**src/rtl/dct_ctrl_pkg.sv**
```systemverilog
// Shared types and helpers for the DCT systolic array sequencer.
package dct_ctrl_pkg;

    typedef enum logic [2:0] {
        IDLE,
        CLEAR,
        FEED,
        SETTLE,
        DRAIN,
        DONE
    } state_e;

    localparam int N_DEFAULT = 8;

    // Width of a k/row index; a 1-bit index is kept even for degenerate sizes.
    function automatic int idx_w(input int n);
        return (n > 1) ? $clog2(n) : 1;
    endfunction

    // Number of FEED cycles needed to stream all skewed operands.
    function automatic int feed_len(input int n);
        return 2 * n - 1;
    endfunction

    localparam int FEED_LEN = feed_len(N_DEFAULT);

endpackage

```
**src/rtl/dct_skew_gen.sv**
```systemverilog
// Combinational operand-index skew for the systolic array.
// Row i of the west buffer is delayed by i cycles so that PE(i,j) sees
// C[i][k] at t=i+k, matching the one-row-per-cycle ripple of north data.
module dct_skew_gen
    import dct_ctrl_pkg::*;
#(
    parameter int N  = 8,
    parameter int KW = idx_w(N)
) (
    input  logic            en_i,
    input  logic [KW:0]     t_i,
    output logic            north_vld_o,
    output logic [KW-1:0]   north_k_o,
    output logic [N-1:0]    west_vld_o,
    output logic [N*KW-1:0] west_k_o
);

    logic [KW:0] diff;

    // Map time index t to gated north/west operand indices.
    always_comb begin
        north_vld_o = 1'b0;
        north_k_o   = '0;
        west_vld_o  = '0;
        west_k_o    = '0;
        diff        = '0;
        if (en_i && (t_i < (KW+1)'(N))) begin
            north_vld_o = 1'b1;
            north_k_o   = t_i[KW-1:0];
        end
        for (int i = 0; i < N; i++) begin
            diff = t_i - (KW+1)'(i);
            if (en_i && (t_i >= (KW+1)'(i)) && (diff < (KW+1)'(N))) begin
                west_vld_o[i]           = 1'b1;
                west_k_o[i*KW +: KW]    = diff[KW-1:0];
            end
        end
    end

endmodule

```
**src/rtl/dct_array_ctrl.sv**
```systemverilog
// Sequencer for the N x N output-stationary DCT MAC array (Y = C*X).
// Clears the PEs, streams skewed operand indices, then drains result rows
// over a valid/ready handshake. Define DCT_2PASS_EN to run a second
// CLEAR/FEED/SETTLE/DRAIN pass (pass=1) before DONE.
module dct_array_ctrl
    import dct_ctrl_pkg::*;
#(
    parameter int N  = 8,
    parameter int KW = idx_w(N)
) (
    input  logic            clk,
    input  logic            rst,
    input  logic            start,
    output logic            busy,
    output logic            done,
    output logic            array_clr,
    output logic            north_vld,
    output logic [KW-1:0]   north_k,
    output logic [N-1:0]    west_vld,
    output logic [N*KW-1:0] west_k,
    output logic            res_valid,
    input  logic            res_ready,
    output logic [KW-1:0]   res_row,
    output logic            pass
);

    localparam logic [KW:0]   T_LAST = (KW+1)'(feed_len(N) - 1);
    localparam logic [KW-1:0] R_LAST = KW'(N - 1);

    state_e          state_q, state_d;
    logic [KW:0]     t_q, t_d;
    logic [KW-1:0]   r_q, r_d;
    logic            pass_q, pass_d;

    logic            busy_d, done_d, array_clr_d, res_valid_d;
    logic [KW-1:0]   res_row_d;
    logic            north_vld_d;
    logic [KW-1:0]   north_k_d;
    logic [N-1:0]    west_vld_d;
    logic [N*KW-1:0] west_k_d;

    // Next-state logic: sequencing, time index t, drain row r and pass.
    always_comb begin
        state_d = state_q;
        t_d     = t_q;
        r_d     = r_q;
        pass_d  = pass_q;
        unique case (state_q)
            IDLE: begin
                if (start) begin
                    state_d = CLEAR;
                    t_d     = '0;
                    r_d     = '0;
                    pass_d  = 1'b0;
                end
            end
            CLEAR: begin
                state_d = FEED;
                t_d     = '0;
            end
            FEED: begin
                if (t_q == T_LAST) begin
                    state_d = SETTLE;
                    t_d     = '0;
                end else begin
                    t_d = t_q + (KW+1)'(1);
                end
            end
            SETTLE: begin
                state_d = DRAIN;
                r_d     = '0;
            end
            DRAIN: begin
                if (res_valid && res_ready) begin
                    if (r_q == R_LAST) begin
                        r_d = '0;
`ifdef DCT_2PASS_EN
                        if (!pass_q) begin
                            state_d = CLEAR;
                            pass_d  = 1'b1;
                        end else begin
                            state_d = DONE;
                            pass_d  = 1'b0;
                        end
`else
                        state_d = DONE;
                        pass_d  = 1'b0;
`endif
                    end else begin
                        r_d = r_q + KW'(1);
                    end
                end
            end
            DONE: begin
                state_d = IDLE;
            end
            default: begin
                state_d = IDLE;
            end
        endcase
    end

    dct_skew_gen #(
        .N  (N),
        .KW (KW)
    ) u_skew (
        .en_i        (state_d == FEED),
        .t_i         (t_d),
        .north_vld_o (north_vld_d),
        .north_k_o   (north_k_d),
        .west_vld_o  (west_vld_d),
        .west_k_o    (west_k_d)
    );

    // Output decode from the upcoming state so every output is a register.
    always_comb begin
        busy_d      = (state_d != IDLE);
        done_d      = (state_d == DONE);
        array_clr_d = (state_d == CLEAR);
        res_valid_d = (state_d == DRAIN);
        res_row_d   = (state_d == DRAIN) ? r_d : '0;
    end

    // Control state registers.
    always_ff @(posedge clk or negedge rst) begin
        if (!rst) begin
            state_q <= IDLE;
            t_q     <= '0;
            r_q     <= '0;
            pass_q  <= 1'b0;
        end else begin
            state_q <= state_d;
            t_q     <= t_d;
            r_q     <= r_d;
            pass_q  <= pass_d;
        end
    end

    // Registered outputs; the PEs are held cleared while in reset.
    always_ff @(posedge clk or negedge rst) begin
        if (!rst) begin
            busy      <= 1'b0;
            done      <= 1'b0;
            array_clr <= 1'b1;
            north_vld <= 1'b0;
            north_k   <= '0;
            west_vld  <= '0;
            west_k    <= '0;
            res_valid <= 1'b0;
            res_row   <= '0;
            pass      <= 1'b0;
        end else begin
            busy      <= busy_d;
            done      <= done_d;
            array_clr <= array_clr_d;
            north_vld <= north_vld_d;
            north_k   <= north_k_d;
            west_vld  <= west_vld_d;
            west_k    <= west_k_d;
            res_valid <= res_valid_d;
            res_row   <= res_row_d;
            pass      <= pass_d;
        end
    end

endmodule

```
**config.mk**
```make
export PLATFORM = ihp-sg13g2
export DESIGN_NAME = dct_array_ctrl
export DESIGN_NICKNAME = d
export VERILOG_FILES = /design/src/rtl/dct_ctrl_pkg.sv /design/src/rtl/dct_skew_gen.sv /design/src/rtl/dct_array_ctrl.sv
export SDC_FILE = /design/constraint.sdc
export NUM_CORES = 1
export LEC_CHECK = 0
export ABC_AREA = 1
export BUFFER_PORTS_ARGS = -buffer_cell sg13g2_buf_2
export CORE_MARGIN = 30
export CORE_UTILIZATION = 58
export DETAILED_ROUTE_END_ITERATION = 10
export PLACE_DENSITY_LB_ADDON = 0.2
export RECOVER_POWER = 100
export REMOVE_ABC_BUFFERS = 1
export SLEW_MARGIN = 40
export SYNTH_ARGS = -nofsm -noshare
export SYNTH_HDL_FRONTEND = slang
export SYNTH_SLANG_ARGS = --single-unit
export TNS_END_PERCENT = 1
```
**constraint.sdc**
```tcl
create_clock -name clk -period 3.4 [get_ports clk]
set_input_delay 1.02 -clock clk [delete_from_list [all_inputs] [get_ports clk]]
set_output_delay 1.02 -clock clk [all_outputs]
set_load 0.005 [all_outputs]
```
**Word level (Yosys, flattened, before mapping)**

Index checks and enable logic that the tools add are counted.

- Flip-flop bits (word level): 54
- Output and inout port bits: 44

- Add/sub/neg operators: 9
- Order comparisons: 15
- Eq/ne operators: 13
- Mux-type cells: 33
- Reductions and logical operators: 20

Operator list:

| kind | number |
|---|---|
| $mux W3 | 16 |
| $lt A4 B4 Y1 const B | 8 |
| $ge A4 B3 Y1 const B | 4 |
| $logic_and A1 B1 Y1 | 16 |
| $sub A4 B3 Y4 const B | 4 |
| $pmux W3 S5 | 1 |
| $eq A3 B3 Y1 const B | 4 |
| $pmux W4 S3 | 1 |
| $mux W1 | 11 |
| $eq A3 B2 Y1 const B | 3 |
| $pmux W3 S3 | 1 |
| $ge A4 B2 Y1 const B | 2 |
| $mux W4 | 2 |
| $sub A4 B2 Y4 const B | 2 |
| $eq A3 B1 Y1 const B | 2 |
| $ne A2 B2 Y1 const B | 3 |
| $add A4 B1 Y4 const B | 1 |
| $eq A4 B4 Y1 const B | 1 |
| $ge A4 B1 Y1 const B | 1 |
| $reduce_and A4 Y1 | 1 |
| $sub A4 B1 Y4 const B | 1 |
| $add A3 B1 Y3 const B | 1 |
| $logic_not A3 Y1 | 1 |
| $reduce_bool A3 Y1 | 1 |
| 2 further kinds | 2 |

**Depth between registers and ports, before layout**

Gate-level depths: netlist (run 1).

- Depth after elaboration: 8
- Depth in mapped cells: 11
- Gate-level depth less buffers: 11

**Cells and area by module**

From an unflattened synthesis (run 1), not the netlist that was laid out.

- Cell total of the unflattened synthesis: 198
- Area, all modules: 3,799.3 µm²

By module, submodules not included:

| module | times used | cells each | area each (µm²) | seq. area each (µm²) |
|---|---|---|---|---|
| dct_array_ctrl | 1 | 125 | 3,144.3 | 2,596.4 |
| dct_skew_gen | 1 | 73 | 655.0 | 0.0 |

**Worst setup path after synthesis (run 1)**

Ideal clock, no wire load.

- Kind: input-to-reg
- Start: input res_ready
- End: register west_k[18]
- Setup time: 0.131 ns
- Data arrival time: 1.681 ns
- Setup slack: 1.589 ns
- Stages on the path: 9
- Buffers on the path: 1
- Cells stage by stage: and3_1 > nand2_1 > nor2_1 > nand2_1 > nand2_1 > nor2b_1 > buf_2 > nand2_1 > nor3_1

- Cells in the longest elaborated chain, start to end: 7

Ends and longest elaborated chain:

| element | RTL line | source |
|---|---|---|
| start: declaration | dct_array_ctrl.sv:22 | `input logic res_ready,` |
| $logic_and A1 B1 Y1 | dct_array_ctrl.sv:74 | `if (res_valid && res_ready) begin` |
| $mux W3 | dct_array_ctrl.sv:74 |  |
| $pmux W3 S5 | dct_array_ctrl.sv:48 | `unique case (state_q)` |
| named net state_d[0] | dct_array_ctrl.sv:30 | `state_e state_q, state_d;` |
| $eq A3 B2 Y1 | dct_array_ctrl.sv:107 | `.en_i (state_d == FEED),` |
| $logic_and A1 B1 Y1 (2 in a row) | dct_skew_gen.sv:33 | `if (en_i && (t_i >= (KW+1)'(i)) && (diff < (KW+1)'(N))) begin` |
| $mux W3 | dct_skew_gen.sv:33 |  |
| named net u_skew.west_k_o[18] | dct_skew_gen.sv:15 | `output logic [N*KW-1:0] west_k_o` |
| end signal: assignment | dct_array_ctrl.sv:159 | `west_k <= west_k_d;` |
| end: declaration | dct_array_ctrl.sv:20 | `output logic [N*KW-1:0] west_k,` |

The timed path passes the listed nets, and every way through them passes these cells.
A chain may end at the register's enable or synchronous reset.

**Final worst setup path (run 1)**

- Start: input start
- End: register west_k[6]

- Cells in the longest elaborated chain, start to end: 6

Ends and longest elaborated chain:

| element | RTL line | source |
|---|---|---|
| start: declaration | dct_array_ctrl.sv:13 | `input logic start,` |
| $mux W4 / $mux W3 (equally long branches) | dct_array_ctrl.sv:50 | `if (start) begin` |
| $pmux W4 S3 / $pmux W3 S5 (equally long branches) | dct_array_ctrl.sv:48 |  |
| $sub A4 B2 Y4 (tied with other cells) | dct_skew_gen.sv:32 | `diff = t_i - (KW+1)'(i);` |
| $lt A4 B4 Y1 / $logic_and A1 B1 Y1 (equally long branches) | dct_skew_gen.sv:33 |  |
| $logic_and A1 B1 Y1 | dct_skew_gen.sv:33 |  |
| $mux W3 * | dct_skew_gen.sv:33 |  |
| named net u_skew.west_k_o[6] | dct_skew_gen.sv:15 |  |

The timed path passes the listed nets; every way through them passes the cells marked *.

==> results of run 1 <==
[registers in the layout (all words and copies together), names as in the netlist]
| signal | cells |
|---|---|
| t_q | 4 |
| west_vld | 8 |
| west_k | 24 |
| r_q | 3 |
| state_q | 3 |
| done | 1 |
| array_clr | 1 |
| res_row | 3 |
| res_valid | 1 |
| busy | 1 |
[worst max-delay path, stage by stage]
cell and delay (ns):
sg13g2_buf_1 0.06, sg13g2_nor3_1 0.04, sg13g2_nor2_1 0.14, sg13g2_nand2_1 0.14, sg13g2_nand2_1 0.07, sg13g2_nand2_1 0.18, sg13g2_buf_1 0.19, sg13g2_nand2_1 0.06
sg13g2_nand2_1 0.10, sg13g2_nor3_1 0.11
[placed cells by master, fill, tap and decap left out, drive strengths merged]
cell / count
xor2: 1
nand2: 47
nor2: 35
xnor2: 2
and3: 1
a21oi: 7
nor3: 19
buf: 64
nand3: 9
dfrbpq: 49
tielo: 1
inv: 31
nor2b: 3
nand2b: 6
[per-stage QoR]
stage,hold WS (ns),instances,total power [mW]
final,0.322,275,1.45
after global routing,0.340,275,1.53
after CTS,0.322,275,1.50
after detailed placement,0.309,259,1.27
after global placement,0.305,259,1.27
after floorplan,0.287,204,1.15
[cells by family after synthesis]
logic type             after synthesis
AND/OR/NAND/NOR                    120
AO/OA/AOI/OAI                        7
flip-flops                          49
other                                1
XOR/XNOR                             3
buffers and inverters               31
[per-layer routing]
layer   part of all wire, %  global-route usage (%)  routed length [microns]  vias up
Metal1                    -                       -                        -      810
Metal2                   52                    10.3                     3280      645
Metal3                   47                    7.60                     2970        4
Metal4                 0.22                       0                       14        0
Metal5                    0                       0                        0        -
[cells in the mapped netlist (2+ instances only)]
master,instances,area (sq um)
sg13g2_xnor2_1,2,29.0
sg13g2_dfrbpq_1,49,2400
sg13g2_inv_1,20,109
sg13g2_nor2_1,26,189
sg13g2_nand2_2,13,142
sg13g2_nor3_1,15,136
sg13g2_buf_1,5,36.3
sg13g2_nor2b_1,3,27.2
sg13g2_a21oi_1,6,54.4
sg13g2_nand2_1,34,247
sg13g2_nand3_1,9,81.6
sg13g2_nor3_2,4,65.3
sg13g2_inv_2,3,21.8
sg13g2_nor2_2,9,98.0
sg13g2_nand2b_1,5,45.4
[final cells by class]
class | instances | share of cell area, %
sequential | 49 | 56.7
inverter | 24 | 3.34
tie | 1 | 0.171
timing repair buffer | 55 | 9.43
clock buffer | 9 | 3.08
multi-input combinational | 130 | 26.4
clock inverter | 7 | 0.900
[power groups by stage]
stage	Clock, mW	Combinational (mW)	Sequential, mW
2_1_floorplan	0	0.217	0.932
3_3_place_gp	0	0.337	0.934
3_5_place_dp	0	0.340	0.935
4_1_cts	0.233	0.341	0.924
5_1_grt	0.253	0.347	0.928
6_report	0.228	0.304	0.922
[worst paths after layout]
path / from / end / cells after the start
worst min register to register: r_q[0] / r_q[0] / 2
min in group asynchronous: rst / west_vld[7] / 1
max in group asynchronous: rst / res_row[1] / 4
worst max register to register: state_q[1] / west_k[13] / 11
worst max-delay path: start / west_k[6] / 10
worst min-delay path: r_q[0] / r_q[0] / 2
==> impl_results.html, run 1 <==
<table>
<tr><th>Metric</th><th>Value</th></tr>
<tr><th colspan="2">Yosys</th></tr>
<tr><td>Mux share of post-synthesis cell area</td><td>0%</td></tr>
<tr><td>Register bit count reported by yosys</td><td>49</td></tr>
<tr><td>Sequential area share after synthesis</td><td>63.4%</td></tr>
<tr><td>Synth Flop Type</td><td>sg13g2_dfrbpq_1</td></tr>
<tr><td>Simple-gate portion of the synthesized area</td><td>27.9%</td></tr>
<tr><td>Warnings, synthesis</td><td>1</td></tr>
<tr><td>Post-synthesis instance area</td><td>3790 sq um</td></tr>
<tr><td>Parity-gate share of the synthesized area counting xor and xnor cells</td><td>1.15%</td></tr>
<tr><td>Synthesized instance count</td><td>211</td></tr>
<tr><td>Post-synth cell types</td><td>23</td></tr>
<tr><td>Synthesized area per cell</td><td>18.0 sq um</td></tr>
<tr><td>Dominant combinational cell family by area after synthesis</td><td>simple AND/OR/NAND/NOR gates</td></tr>
<tr><td>Post-synthesis compound-gate area fraction</td><td>1.82%</td></tr>
<tr><th colspan="2">Timing</th></tr>
<tr><td>Worst slew margin relative to its limit</td><td>90.5%</td></tr>
<tr><td>Final worst path period share</td><td>59.7%</td></tr>
<tr><td>Actual transition at the worst max-transition pin</td><td>0.237 ns</td></tr>
<tr><td>Sum Neg Setup Slack</td><td>0 ns</td></tr>
<tr><td>Finish-stage setup viols</td><td>0</td></tr>
<tr><td>Number of slew-limit violations in the final report</td><td>0</td></tr>
<tr><td>Maximum clock frequency</td><td>493 MHz</td></tr>
<tr><td>RSZ-0062 raised after global routing</td><td>false</td></tr>
<tr><td>Number of max-fanout violations in the final report</td><td>0</td></tr>
<tr><td>Hold violation total from the final report</td><td>0</td></tr>
<tr><td>Max Clock Skew</td><td>0.00428 ns</td></tr>
<tr><td>Slack of the critical path</td><td>1.37 ns</td></tr>
<tr><td>Clock period minus worst slack</td><td>2.03 ns</td></tr>
<tr><th colspan="2">Min path</th></tr>
<tr><td>Kind of path behind the tightest hold check</td><td>register to register</td></tr>
<tr><th colspan="2">Clocking</th></tr>
<tr><td>CTS Buffer Depth</td><td>2</td></tr>
<tr><td>Clock latency on the worst-skew pair</td><td>0.23 ns</td></tr>
<tr><td>Hold_buf cts</td><td>0</td></tr>
<tr><td>Number of sinks on the clock net</td><td>49</td></tr>
<tr><td>CTS Root Cell</td><td>sg13g2_buf_4</td></tr>
<tr><td>Number of CTS-inserted buffers</td><td>9</td></tr>
<tr><td>Setup repair bufs after CTS</td><td>0</td></tr>
<tr><td>H-tree level count</td><td>3</td></tr>
<tr><td>Worst-path clk slew</td><td>0.05 ns</td></tr>
<tr><td>Post-CTS sizing</td><td>0</td></tr>
<tr><td>TritonCTS clock tree</td><td>built</td></tr>
<tr><th colspan="2">Place</th></tr>
<tr><td>IO buf count</td><td>46</td></tr>
<tr><td>Setup slack after placement</td><td>1.21 ns</td></tr>
<tr><td>Post-place instance area</td><td>4200 sq um</td></tr>
<tr><td>Final HPWL DP</td><td>5030 microns</td></tr>
<tr><td>GPL Wtd Cong</td><td>0.571</td></tr>
<tr><th colspan="2">Routing</th></tr>
<tr><td>Drt wl/cell</td><td>22.8 microns</td></tr>
<tr><td>Post-route antenna net violation count</td><td>0</td></tr>
<tr><td>Average vias per placed instance</td><td>5.31</td></tr>
<tr><td>Number of search-and-repair iterations in the first detailed-routing pass</td><td>4</td></tr>
<tr><td>Number of remaining DRC errors</td><td>0</td></tr>
<tr><td>Total Routed Length</td><td>6270 microns</td></tr>
<tr><td>Via total after detailed routing</td><td>1459</td></tr>
<tr><td>Count of routing violations after the opening detailed-route iteration</td><td>60</td></tr>
<tr><th colspan="2">Global route</th></tr>
<tr><td>Combined global-route utilization of all metal layers</td><td>4.42%</td></tr>
<tr><td>GRT overflow</td><td>0</td></tr>
<tr><td>Via count of the first global-routing pass</td><td>1532</td></tr>
<tr><td>Global-route wire length before repair</td><td>9550 microns</td></tr>
<tr><td>Initial antenna violation count</td><td>0</td></tr>
<tr><td>Largest net degree at the start of global routing</td><td>9</td></tr>
<tr><th colspan="2">Power and ir drop</th></tr>
<tr><td>Lkg Pwr</td><td>147 nW</td></tr>
<tr><td>Clk pwr share</td><td>15.7%</td></tr>
<tr><td>Portion of total power attributed to combinational logic</td><td>20.9%</td></tr>
<tr><td>P per Cell Area</td><td>343 nW/um^2</td></tr>
<tr><td>Maximum resistive drop on vdd</td><td>0.00321 V</td></tr>
<tr><td>Sequential group share of total power</td><td>63.4%</td></tr>
<tr><td>Net switching share of the total power</td><td>24.8%</td></tr>
<tr><td>Sw power</td><td>0.361 mW</td></tr>
<tr><td>Internal</td><td>1.09 mW</td></tr>
<tr><th colspan="2">Floorplanning</th></tr>
<tr><td>Number of placement rows</td><td>21</td></tr>
<tr><td>Initial Utilization</td><td>59.5%</td></tr>
<tr><td>Chip width</td><td>141 microns</td></tr>
<tr><td>Count of boundary I/O pins</td><td>48</td></tr>
<tr><td>Die Footprint</td><td>19800 sq um</td></tr>
<tr><td>Number of well taps</td><td>0</td></tr>
<tr><td>Vert. Die Dim</td><td>141 microns</td></tr>
<tr><td>Area of the core region</td><td>6360 sq um</td></tr>
<tr><th colspan="2">Setup path</th></tr>
<tr><td>Crit path kind</td><td>primary input to register</td></tr>
<tr><td>WP data arrival</td><td>2.12 ns</td></tr>
<tr><td>Critical path required time</td><td>3.49 ns</td></tr>
<tr><td>Kind of launch point of the worst setup path</td><td>primary input</td></tr>
<tr><td>Critical path capture point type</td><td>register</td></tr>
<tr><td>CP max FO</td><td>7</td></tr>
<tr><td>Register-to-Register Setup Slack</td><td>1.84 ns</td></tr>
<tr><th colspan="2">Finish</th></tr>
<tr><td>Ant. Diodes</td><td>0</td></tr>
<tr><td>Finished Core Util</td><td>66.6%</td></tr>
<tr><td>Register Area</td><td>2400 sq um</td></tr>
<tr><td>Number of nets in the finished design</td><td>274</td></tr>
<tr><td>FILL cells</td><td>338</td></tr>
<tr><td>Multi-input logic area</td><td>1120 sq um</td></tr>
<tr><td>Fraction of final layout cells with drive strength greater than 1</td><td>10.2%</td></tr>
<tr><td>Layout area overhead</td><td>11.8%</td></tr>
<tr><td>Cell area after layout</td><td>4230 sq um</td></tr>
<tr><th colspan="2">Flow run</th></tr>
<tr><td>Max-cap violations</td><td>0</td></tr>
<tr><th colspan="2">Run status</th></tr>
<tr><td>Result of the run</td><td>finished, final reports clean</td></tr>
</table>
No activity file was read; power rests on OpenSTA's default activity.
==> run 2: changes to the inputs <==
CORE_UTILIZATION = 54   (was 58)
clock period = 2.09 ns   (was 3.4 ns; I/O delays follow)
==> run 2 against run 1 <==
Combinational power is 61% higher. Register-to-register slack got worse by 1.4 ns. Clock skew up 0.00078 ns. Via count barely moved. Final area fell by 0.43%. Power is 62% higher. Flip-flop and latch count stayed put. Worst hold slack gained 0.0043 ns. First-iteration DRC count is 1.7% higher.
==> impl_results.html, run 2 (same netlist as run 1, synthesis figures left out) <==
<table>
<tr><th>Metric</th><th>Value</th></tr>
<tr><th colspan="2">Run status</th></tr>
<tr><td>Result of the run</td><td>finished, final reports clean</td></tr>
<tr><th colspan="2">Routing</th></tr>
<tr><td>Drt wl/cell</td><td>22.4 microns (-1.7%)</td></tr>
<tr><td>Average vias per placed instance</td><td>5.29 (-0.29%)</td></tr>
<tr><td>Number of search-and-repair iterations in the first detailed-routing pass</td><td>4 (unchanged)</td></tr>
<tr><td>Total Routed Length</td><td>6180 microns (-1.3%)</td></tr>
<tr><td>Number of remaining DRC errors</td><td>0 (unchanged)</td></tr>
<tr><td>Count of routing violations after the opening detailed-route iteration</td><td>61 (+1.7%)</td></tr>
<tr><td>Post-route antenna net violation count</td><td>0 (unchanged)</td></tr>
<tr><td>Via total after detailed routing</td><td>1460 (+0.069%)</td></tr>
<tr><th colspan="2">Place</th></tr>
<tr><td>Setup slack after placement</td><td>0.294 ns (-0.913 ns)</td></tr>
<tr><td>Final HPWL DP</td><td>5080 microns (+1.0%)</td></tr>
<tr><td>GPL Wtd Cong</td><td>0.557 (-2.4%)</td></tr>
<tr><td>IO buf count</td><td>46 (unchanged)</td></tr>
<tr><th colspan="2">Finish</th></tr>
<tr><td>FILL cells</td><td>401 (+19%)</td></tr>
<tr><td>Largest register FFs</td><td>24 (unchanged)</td></tr>
<tr><td>Ant. Diodes</td><td>0 (unchanged)</td></tr>
<tr><td>Largest register by flop count</td><td>west_k</td></tr>
<tr><td>Largest registers ranked by flip-flop count</td><td>west_k (24), west_vld (8), t_q (4)</td></tr>
<tr><td>Most frequent cells in the layout</td><td>sg13g2_buf_1 (56), sg13g2_dfrbpq_1 (49), sg13g2_nand2_1 (44)</td></tr>
<tr><td>Leading cell type in the layout, fill and taps excluded</td><td>sg13g2_buf_1</td></tr>
<tr><td>Register Area</td><td>2400 sq um (unchanged)</td></tr>
<tr><td>Layout area overhead</td><td>11.3%</td></tr>
<tr><td>Multi-input logic area</td><td>1090 sq um (-2.3%)</td></tr>
<tr><td>Fraction of final layout cells with drive strength greater than 1</td><td>8.33% (-1.8 points)</td></tr>
<tr><td>Number of nets in the finished design</td><td>275 (+0.36%)</td></tr>
<tr><th colspan="2">Timing</th></tr>
<tr><td>RSZ-0062 raised after global routing</td><td>false</td></tr>
<tr><td>Final worst path period share</td><td>80.2%</td></tr>
<tr><td>Max Clock Skew</td><td>0.00506 ns (+0.000783 ns)</td></tr>
<tr><td>Worst slew margin relative to its limit</td><td>84.5% (-6.1 points)</td></tr>
<tr><td>Number of max-fanout violations in the final report</td><td>0 (unchanged)</td></tr>
<tr><td>Hold violation total from the final report</td><td>0 (unchanged)</td></tr>
<tr><td>Finish-stage setup viols</td><td>0 (unchanged)</td></tr>
<tr><td>Clock period minus worst slack</td><td>1.68 ns</td></tr>
<tr><td>Slack of the critical path</td><td>0.413 ns (-0.957 ns)</td></tr>
<tr><td>Number of slew-limit violations in the final report</td><td>0 (unchanged)</td></tr>
<tr><td>Sum Neg Setup Slack</td><td>0 ns (unchanged)</td></tr>
<tr><td>Maximum clock frequency</td><td>596 MHz</td></tr>
<tr><td>Actual transition at the worst max-transition pin</td><td>0.390 ns (+0.153 ns)</td></tr>
<tr><th colspan="2">Setup path</th></tr>
<tr><td>Cell with the most instances on the worst path</td><td>sg13g2_nand2_1</td></tr>
<tr><td>Start point of the critical path</td><td>state_q[1]</td></tr>
<tr><td>Critical path capture point type</td><td>register</td></tr>
<tr><td>Worst setup path endpoint</td><td>west_k[10]</td></tr>
<tr><td>WP data arrival</td><td>1.77 ns (-0.35 ns)</td></tr>
<tr><td>CP Depth</td><td>9 (-1)</td></tr>
<tr><td>Number of cells on the worst reg-to-reg path</td><td>9 (-2)</td></tr>
<tr><td>Cell-by-cell trace of the critical path</td><td>inv_4 -&gt; nor3_1 -&gt; nand3_1 -&gt; nand2_1 -&gt; nand2_1 -&gt; nand2_1 -&gt; buf_1 -&gt; nor2_1 -&gt; nor3_1</td></tr>
<tr><td>CP max FO</td><td>8 (+1)</td></tr>
<tr><td>Cell with the largest stage delay on the worst path</td><td>sg13g2_nor3_1</td></tr>
<tr><td>Register-to-Register Setup Slack</td><td>0.41 ns (-1.43 ns)</td></tr>
<tr><td>Capture point of the worst reg-to-reg path</td><td>west_k[10]</td></tr>
<tr><td>CP peak stage delay</td><td>0.31 ns (+0.12 ns)</td></tr>
<tr><td>Crit path kind</td><td>register to register</td></tr>
<tr><td>Critical path required time</td><td>2.18 ns (-1.31 ns)</td></tr>
<tr><td>Worst reg2reg path startpoint</td><td>state_q[1]</td></tr>
<tr><td>Buffers and inverters on the worst path</td><td>2 (unchanged)</td></tr>
<tr><td>Cell family contributing the most delay on the critical path</td><td>simple AND/OR/NAND/NOR gates</td></tr>
<tr><td>Kind of launch point of the worst setup path</td><td>register</td></tr>
<tr><th colspan="2">Clocking</th></tr>
<tr><td>Clock latency on the worst-skew pair</td><td>0.23 ns (about the same)</td></tr>
<tr><td>CTS Buffer Depth</td><td>2 (unchanged)</td></tr>
<tr><td>H-tree level count</td><td>3 (unchanged)</td></tr>
<tr><td>Worst-path clk slew</td><td>0.05 ns (about the same)</td></tr>
<tr><td>TritonCTS clock tree</td><td>built</td></tr>
<tr><td>CTS Root Cell</td><td>sg13g2_buf_4</td></tr>
<tr><td>Post-CTS sizing</td><td>0 (unchanged)</td></tr>
<tr><td>Number of CTS-inserted buffers</td><td>9 (unchanged)</td></tr>
<tr><td>Number of sinks on the clock net</td><td>49 (unchanged)</td></tr>
<tr><td>Hold_buf cts</td><td>0 (unchanged)</td></tr>
<tr><td>Setup repair bufs after CTS</td><td>0 (unchanged)</td></tr>
<tr><th colspan="2">Power and ir drop</th></tr>
<tr><td>Sw power</td><td>0.573 mW (+59%)</td></tr>
<tr><td>Maximum resistive drop on vdd</td><td>0.00509 V (+58%)</td></tr>
<tr><td>Sequential group share of total power</td><td>63.9% (+0.5 points)</td></tr>
<tr><td>Internal</td><td>1.78 mW (+62%)</td></tr>
<tr><td>Lkg Pwr</td><td>181 nW (+23%)</td></tr>
<tr><td>Net switching share of the total power</td><td>24.4% (-0.43 points)</td></tr>
<tr><td>Clk pwr share</td><td>15.4% (-0.3 points)</td></tr>
<tr><td>P per Cell Area</td><td>557 nW/um^2 (+62%)</td></tr>
<tr><td>Portion of total power attributed to combinational logic</td><td>20.8% (about the same)</td></tr>
<tr><th colspan="2">Floorplanning</th></tr>
<tr><td>Die Footprint</td><td>20700 sq um (+4.2%)</td></tr>
<tr><td>Vert. Die Dim</td><td>144 microns (+2.1%)</td></tr>
<tr><td>Number of placement rows</td><td>22 (+4.8%)</td></tr>
<tr><td>Chip width</td><td>144 microns (+2.1%)</td></tr>
<tr><td>Initial Utilization</td><td>54.5% (-5.0 points)</td></tr>
<tr><td>Number of well taps</td><td>0 (unchanged)</td></tr>
<tr><td>Area of the core region</td><td>6950 sq um (+9.2%)</td></tr>
<tr><td>Count of boundary I/O pins</td><td>48 (unchanged)</td></tr>
<tr><th colspan="2">Flow run</th></tr>
<tr><td>Max-cap violations</td><td>0 (unchanged)</td></tr>
<tr><th colspan="2">Global route</th></tr>
<tr><td>Initial antenna violation count</td><td>0 (unchanged)</td></tr>
<tr><td>Combined global-route utilization of all metal layers</td><td>4.30% (-0.12 points)</td></tr>
<tr><td>Largest net degree at the start of global routing</td><td>9 (unchanged)</td></tr>
<tr><td>Global-route wire length before repair</td><td>9480 microns (-0.75%)</td></tr>
<tr><td>Via count of the first global-routing pass</td><td>1544 (+0.78%)</td></tr>
<tr><td>GRT overflow</td><td>0 (unchanged)</td></tr>
<tr><th colspan="2">Min path</th></tr>
<tr><td>Kind of path behind the tightest hold check</td><td>register to register</td></tr>
</table>
run 2: changes by cell type in the layout (fill, tap and decap cells not counted), sizes merged:
cell | previous run | this run
buf | 64 | 65
run 2: power by group through the flow:
stage                     clock [mW]  sequential, mW  combinational (mW)
after floorplan                    0            1.52               0.353
final                          0.361            1.50               0.488
after CTS                      0.378            1.50               0.554
after detailed placement           0            1.52               0.554
after global placement             0            1.52               0.546
after global routing           0.409            1.51               0.555
run 2: through the flow:
step           util, %  cells  area [sq um]  total power [mW]  hold slack [ns]
3_3_place_gp      60.7    260          4210              2.07            0.305
2_1_floorplan        -    204          3720              1.87            0.287
5_1_grt           60.7    276          4220              2.47            0.346
4_1_cts           63.1    276          4380              2.44            0.324
6_report          60.7    276          4220              2.35            0.326
3_5_place_dp      60.7    260          4210              2.07            0.303
run 2: layout make-up:
type	instances	share of cell area, %
Inverter	24	3.36
Multi-Input combinational cell	130	25.9
Tie cell	1	0.172
Sequential cell	49	56.9
Clock inverter	7	0.904
Clock buffer	9	3.10
Timing Repair Buffer	56	9.64
run 2: worst register-to-register path, stage by stage (launching register included):
cell and delay [ns]:
sg13g2_dfrbpq_1 0.25, sg13g2_inv_4 0.04, sg13g2_nor3_1 0.31, sg13g2_nand3_1 0.21, sg13g2_nand2_1 0.10, sg13g2_nand2_1 0.08
sg13g2_nand2_1 0.11, sg13g2_buf_1 0.19, sg13g2_nor2_1 0.14, sg13g2_nor3_1 0.11
run 2: routing by layer:
metal   share of wire (%)  routed length, microns  global-route usage, %
Metal5                  0                       0                      0
Metal4               0.73                      45                      0
Metal3                 46                    2870                   7.07
Metal2                 53                    3270                   10.5
run 2: worst min path at each step:
stage                      start          to  cells after the start
after CTS                 r_q[2]      r_q[2]                      2
after floorplan           r_q[0]  res_row[0]                      2
after detailed placement  r_q[0]  res_row[0]                      2
after global routing      r_q[2]      r_q[2]                      2
final                     r_q[0]      r_q[0]                      2
after global placement    r_q[2]      r_q[2]                      2
==> run 3: changes to the inputs <==
ABC_AREA = 0   (was 1)
CORE_UTILIZATION = 49   (was 54)
clock period = 1.5 ns   (was 2.09 ns; I/O delays follow)
==> run 3 against run 2 <==
Global-route usage is 0.43 points higher. Die area is 8.9% higher. Critical path depth is 3 lower. Clock power is 41% higher. Power is 47% higher. Sequential share of layout area is 5.6 points lower. Core utilization is 0.82 points lower. Register-to-register slack worse by 0.30 ns. Synthesized cell count is 10% higher. Wire length is 20% higher.
==> impl_results.html, run 3 <==
<table>
<tr><th>Metric</th><th>Value</th></tr>
<tr><th colspan="2">Min path</th></tr>
<tr><td>Kind of path behind the tightest hold check</td><td>register to register</td></tr>
<tr><td>Origin of the worst min-delay path</td><td>r_q[2]</td></tr>
<tr><th colspan="2">Setup path</th></tr>
<tr><td>Worst setup path endpoint</td><td>west_k[4]</td></tr>
<tr><td>Register-to-Register Setup Slack</td><td>0.11 ns (-0.30 ns)</td></tr>
<tr><td>Crit path kind</td><td>register to register</td></tr>
<tr><td>Kind of launch point of the worst setup path</td><td>register</td></tr>
<tr><td>WP data arrival</td><td>1.49 ns (-0.28 ns)</td></tr>
<tr><td>Start point of the critical path</td><td>state_q[1]</td></tr>
<tr><td>Number of cells on the worst reg-to-reg path</td><td>6 (-3)</td></tr>
<tr><td>Critical path required time</td><td>1.60 ns (-0.58 ns)</td></tr>
<tr><td>CP max FO</td><td>7 (-1)</td></tr>
<tr><td>Capture point of the worst reg-to-reg path</td><td>west_k[4]</td></tr>
<tr><td>Worst reg2reg path startpoint</td><td>state_q[1]</td></tr>
<tr><td>Critical path capture point type</td><td>register</td></tr>
<tr><th colspan="2">Global route</th></tr>
<tr><td>GRT overflow</td><td>0 (unchanged)</td></tr>
<tr><td>Via count of the first global-routing pass</td><td>1945 (+26%)</td></tr>
<tr><td>Initial antenna violation count</td><td>0 (unchanged)</td></tr>
<tr><td>Global-route wire length before repair</td><td>11700 microns (+23%)</td></tr>
<tr><td>Largest net degree at the start of global routing</td><td>9 (unchanged)</td></tr>
<tr><td>Combined global-route utilization of all metal layers</td><td>4.73% (+0.43 points)</td></tr>
<tr><th colspan="2">Yosys</th></tr>
<tr><td>Sequential area share after synthesis</td><td>60.4% (-2.9 points)</td></tr>
<tr><td>Post-synthesis instance area</td><td>3970 sq um (+4.9%)</td></tr>
<tr><td>Post-synth cell types</td><td>27 (+17%)</td></tr>
<tr><td>Synth Flop Type</td><td>sg13g2_dfrbpq_1</td></tr>
<tr><td>Synthesized area per cell</td><td>17.1 sq um (-4.6%)</td></tr>
<tr><td>Most common library cells after synthesis</td><td>sg13g2_dfrbpq_1 (49), sg13g2_nor2_1 (30), sg13g2_a21oi_1 (25)</td></tr>
<tr><td>Register bit count reported by yosys</td><td>49 (unchanged)</td></tr>
<tr><td>Synthesized instance count</td><td>232 (+10%)</td></tr>
<tr><td>Most numerous cell in the Yosys netlist</td><td>sg13g2_dfrbpq_1</td></tr>
<tr><td>Warnings, synthesis</td><td>1 (unchanged)</td></tr>
<tr><td>Portion of synthesized cell area occupied by the leading cell type</td><td>60.4% (-2.9 points)</td></tr>
<tr><td>Largest area contributor in the synthesized netlist</td><td>sg13g2_dfrbpq_1</td></tr>
<tr><td>Ranking of synthesized cells by area</td><td>sg13g2_dfrbpq_1 (60%), sg13g2_a21oi_1 (5.7%), sg13g2_nor2_1 (5.5%), sg13g2_nand2_1 (4.4%), sg13g2_o21ai_1 (3.7%)</td></tr>
<tr><th colspan="2">Clocking</th></tr>
<tr><td>CTS Buffer Depth</td><td>2 (unchanged)</td></tr>
<tr><td>Number of CTS-inserted buffers</td><td>9 (unchanged)</td></tr>
<tr><td>CTS Root Cell</td><td>sg13g2_buf_4</td></tr>
<tr><td>Number of sinks on the clock net</td><td>49 (unchanged)</td></tr>
<tr><td>TritonCTS clock tree</td><td>built</td></tr>
<tr><td>Worst-path clk slew</td><td>0.05 ns (about the same)</td></tr>
<tr><td>Clock latency on the worst-skew pair</td><td>0.23 ns (about the same)</td></tr>
<tr><td>H-tree level count</td><td>3 (unchanged)</td></tr>
<tr><th colspan="2">Timing</th></tr>
<tr><td>Hold violation total from the final report</td><td>0 (unchanged)</td></tr>
<tr><td>Clock period minus worst slack</td><td>1.39 ns (-0.289 ns)</td></tr>
<tr><td>Actual transition at the worst max-transition pin</td><td>0.239 ns (-0.151 ns)</td></tr>
<tr><td>RSZ-0062 raised after global routing</td><td>false</td></tr>
<tr><td>Slack of the critical path</td><td>0.112 ns (-0.301 ns)</td></tr>
<tr><td>Max Clock Skew</td><td>0.00667 ns (+0.00161 ns)</td></tr>
<tr><td>Worst slew margin relative to its limit</td><td>90.5% (+6.0 points)</td></tr>
<tr><td>Sum Neg Setup Slack</td><td>0 ns (unchanged)</td></tr>
<tr><td>Maximum clock frequency</td><td>721 MHz (+21%)</td></tr>
<tr><td>Worst hold slack</td><td>0.320 ns (-0.00563 ns)</td></tr>
<tr><td>Number of max-fanout violations in the final report</td><td>0 (unchanged)</td></tr>
<tr><td>Finish-stage setup viols</td><td>0 (unchanged)</td></tr>
<tr><td>Final worst path period share</td><td>92.5% (+12 points)</td></tr>
<tr><td>Number of slew-limit violations in the final report</td><td>0 (unchanged)</td></tr>
<tr><th colspan="2">Floorplanning</th></tr>
<tr><td>Vert. Die Dim</td><td>150 microns (+4.4%)</td></tr>
<tr><td>Number of well taps</td><td>0 (unchanged)</td></tr>
<tr><td>Chip width</td><td>150 microns (+4.4%)</td></tr>
<tr><td>Number of placement rows</td><td>23 (+4.5%)</td></tr>
<tr><td>Die Footprint</td><td>22500 sq um (+8.9%)</td></tr>
<tr><td>Area of the core region</td><td>7800 sq um (+12%)</td></tr>
<tr><td>Initial Utilization</td><td>50.9% (-3.6 points)</td></tr>
<tr><td>Count of boundary I/O pins</td><td>48 (unchanged)</td></tr>
<tr><th colspan="2">Power and ir drop</th></tr>
<tr><td>Overall power</td><td>3.45 mW (+47%)</td></tr>
<tr><td>P per Cell Area</td><td>737 nW/um^2 (+32%)</td></tr>
<tr><td>Lkg Pwr</td><td>208 nW (+15%)</td></tr>
<tr><td>Maximum resistive drop on vdd</td><td>0.00515 V (+1.2%)</td></tr>
<tr><th colspan="2">Finish</th></tr>
<tr><td>Multi-input logic area</td><td>1390 sq um (+27%)</td></tr>
<tr><td>Ant. Diodes</td><td>0 (unchanged)</td></tr>
<tr><td>Largest register by flop count</td><td>west_k</td></tr>
<tr><td>Post-route non-filler standard cell count</td><td>322 (+17%)</td></tr>
<tr><td>Fraction of final layout cells with drive strength greater than 1</td><td>4.04% (-4.3 points)</td></tr>
<tr><td>Largest register FFs</td><td>24 (unchanged)</td></tr>
<tr><td>Register Area</td><td>2400 sq um (unchanged)</td></tr>
<tr><td>FILL cells</td><td>445 (+11%)</td></tr>
<tr><td>Cell area after layout</td><td>4670 sq um (+11%)</td></tr>
<tr><td>Largest registers ranked by flip-flop count</td><td>west_k (24), west_vld (8), t_q (4)</td></tr>
<tr><td>Leading cell type in the layout, fill and taps excluded</td><td>sg13g2_buf_1</td></tr>
<tr><td>Layout area overhead</td><td>17.6%</td></tr>
<tr><td>Number of nets in the finished design</td><td>321 (+17%)</td></tr>
<tr><td>Finished Core Util</td><td>59.9% (-0.82 points)</td></tr>
<tr><td>Most frequent cells in the layout</td><td>sg13g2_buf_1 (85), sg13g2_dfrbpq_1 (49), sg13g2_nor2_1 (30)</td></tr>
<tr><th colspan="2">Routing</th></tr>
<tr><td>Number of search-and-repair iterations in the first detailed-routing pass</td><td>4 (unchanged)</td></tr>
<tr><td>Count of routing violations after the opening detailed-route iteration</td><td>118 (+93%)</td></tr>
<tr><td>Via total after detailed routing</td><td>1805 (+24%)</td></tr>
<tr><td>Metal3 wire length</td><td>3330 microns (+16%)</td></tr>
<tr><td>Metal2 routed wirelength after detailed routing</td><td>3890 microns (+19%)</td></tr>
<tr><td>Average vias per placed instance</td><td>5.61 (+6.0%)</td></tr>
<tr><td>Drt wl/cell</td><td>23.1 microns (+3.0%)</td></tr>
<tr><td>Number of remaining DRC errors</td><td>0 (unchanged)</td></tr>
<tr><td>Post-route antenna net violation count</td><td>0 (unchanged)</td></tr>
<tr><td>Metal4 Routed Length</td><td>209 microns (+360%)</td></tr>
<tr><td>Total Routed Length</td><td>7430 microns (+20%)</td></tr>
<tr><th colspan="2">Place</th></tr>
<tr><td>Cell count after placement</td><td>304 (+17%)</td></tr>
<tr><td>GPL Wtd Cong</td><td>0.499 (-10%)</td></tr>
<tr><td>IO buf count</td><td>46 (unchanged)</td></tr>
<tr><td>Post-place instance area</td><td>4590 sq um (+8.9%)</td></tr>
<tr><td>Setup slack after placement</td><td>-0.0823 ns (-0.377 ns)</td></tr>
<tr><td>Final HPWL DP</td><td>5930 microns (+17%)</td></tr>
<tr><th colspan="2">Flow run</th></tr>
<tr><td>Max-cap violations</td><td>0 (unchanged)</td></tr>
<tr><th colspan="2">Run status</th></tr>
<tr><td>Result of the run</td><td>finished, final reports clean</td></tr>
</table>
run 3: cell count changes after synthesis, moves of 6 or more:
cell,change
sg13g2_nand2_1,-10
sg13g2_nand2_2,-13
sg13g2_inv_1,-9
sg13g2_nor2b_1,+6
sg13g2_o21ai_1,+16
sg13g2_nor3_1,-11
sg13g2_and2_1,+7
sg13g2_a21oi_1,+19
sg13g2_nor2_2,-9
run 3: worst max-delay path: stages (launching register included):
cell	delay, ns
sg13g2_dfrbpq_1	0.24
sg13g2_nor2b_1	0.22
sg13g2_nand3_1	0.22
sg13g2_o21ai_1	0.16
sg13g2_and2_1	0.20
sg13g2_a22oi_1	0.12
sg13g2_a21oi_1	0.09
run 3: kinds of logic after synthesis:
group	share of synthesized area [%]
and+or+nand+nor	21.7
xor gates and xnor gates	1.10
buffers and inverters	4.43
DFF	60.4
other	0.183
AOI/OAI and AO/OA	12.2
run 3: where the power goes:
part	internal [mW]	switching (mW)
clock	0.235	0.275
combinational	0.326	0.528
sequential	1.99	0.0879
total	2.55	0.892
run 3: what timing repair did:
action,CTS,global route
hold buffers,0,0
setup buffers,0,2
endpoints found under the setup margin,0,3
resized for setup,0,0
run 3: cell type report:
| cell class | count | share of cell area, % |
|---|---|---|
| Inverter | 12 | 1.40 |
| Timing Repair Buffer | 88 | 13.8 |
| Clock buffer | 9 | 2.80 |
| Multi-Input combinational cell | 156 | 29.7 |
| Clock inverter | 7 | 0.815 |
| Sequential cell | 49 | 51.4 |
| Tie cell | 1 | 0.155 |
run 3: layer usage:
| metal | GRT usage [%] | vias to the layer above | part of all wire [%] |
|---|---|---|---|
| Metal5 | 0 | - | 0 |
| Metal4 | 0.103 | 0 | 2.8 |
| Metal3 | 7.52 | 42 | 45 |
| Metal2 | 11.8 | 782 | 52 |
| Metal1 | - | 981 | - |
run 3: worst min path at each step:
stage	endpoint	cells after the start	slack (ns)
2_1_floorplan	r_q[2]	1	0.29
3_3_place_gp	r_q[2]	1	0.31
3_5_place_dp	r_q[2]	1	0.31
4_1_cts	r_q[2]	1	0.33
5_1_grt	r_q[2]	1	0.35
6_report	r_q[2]	1	0.32
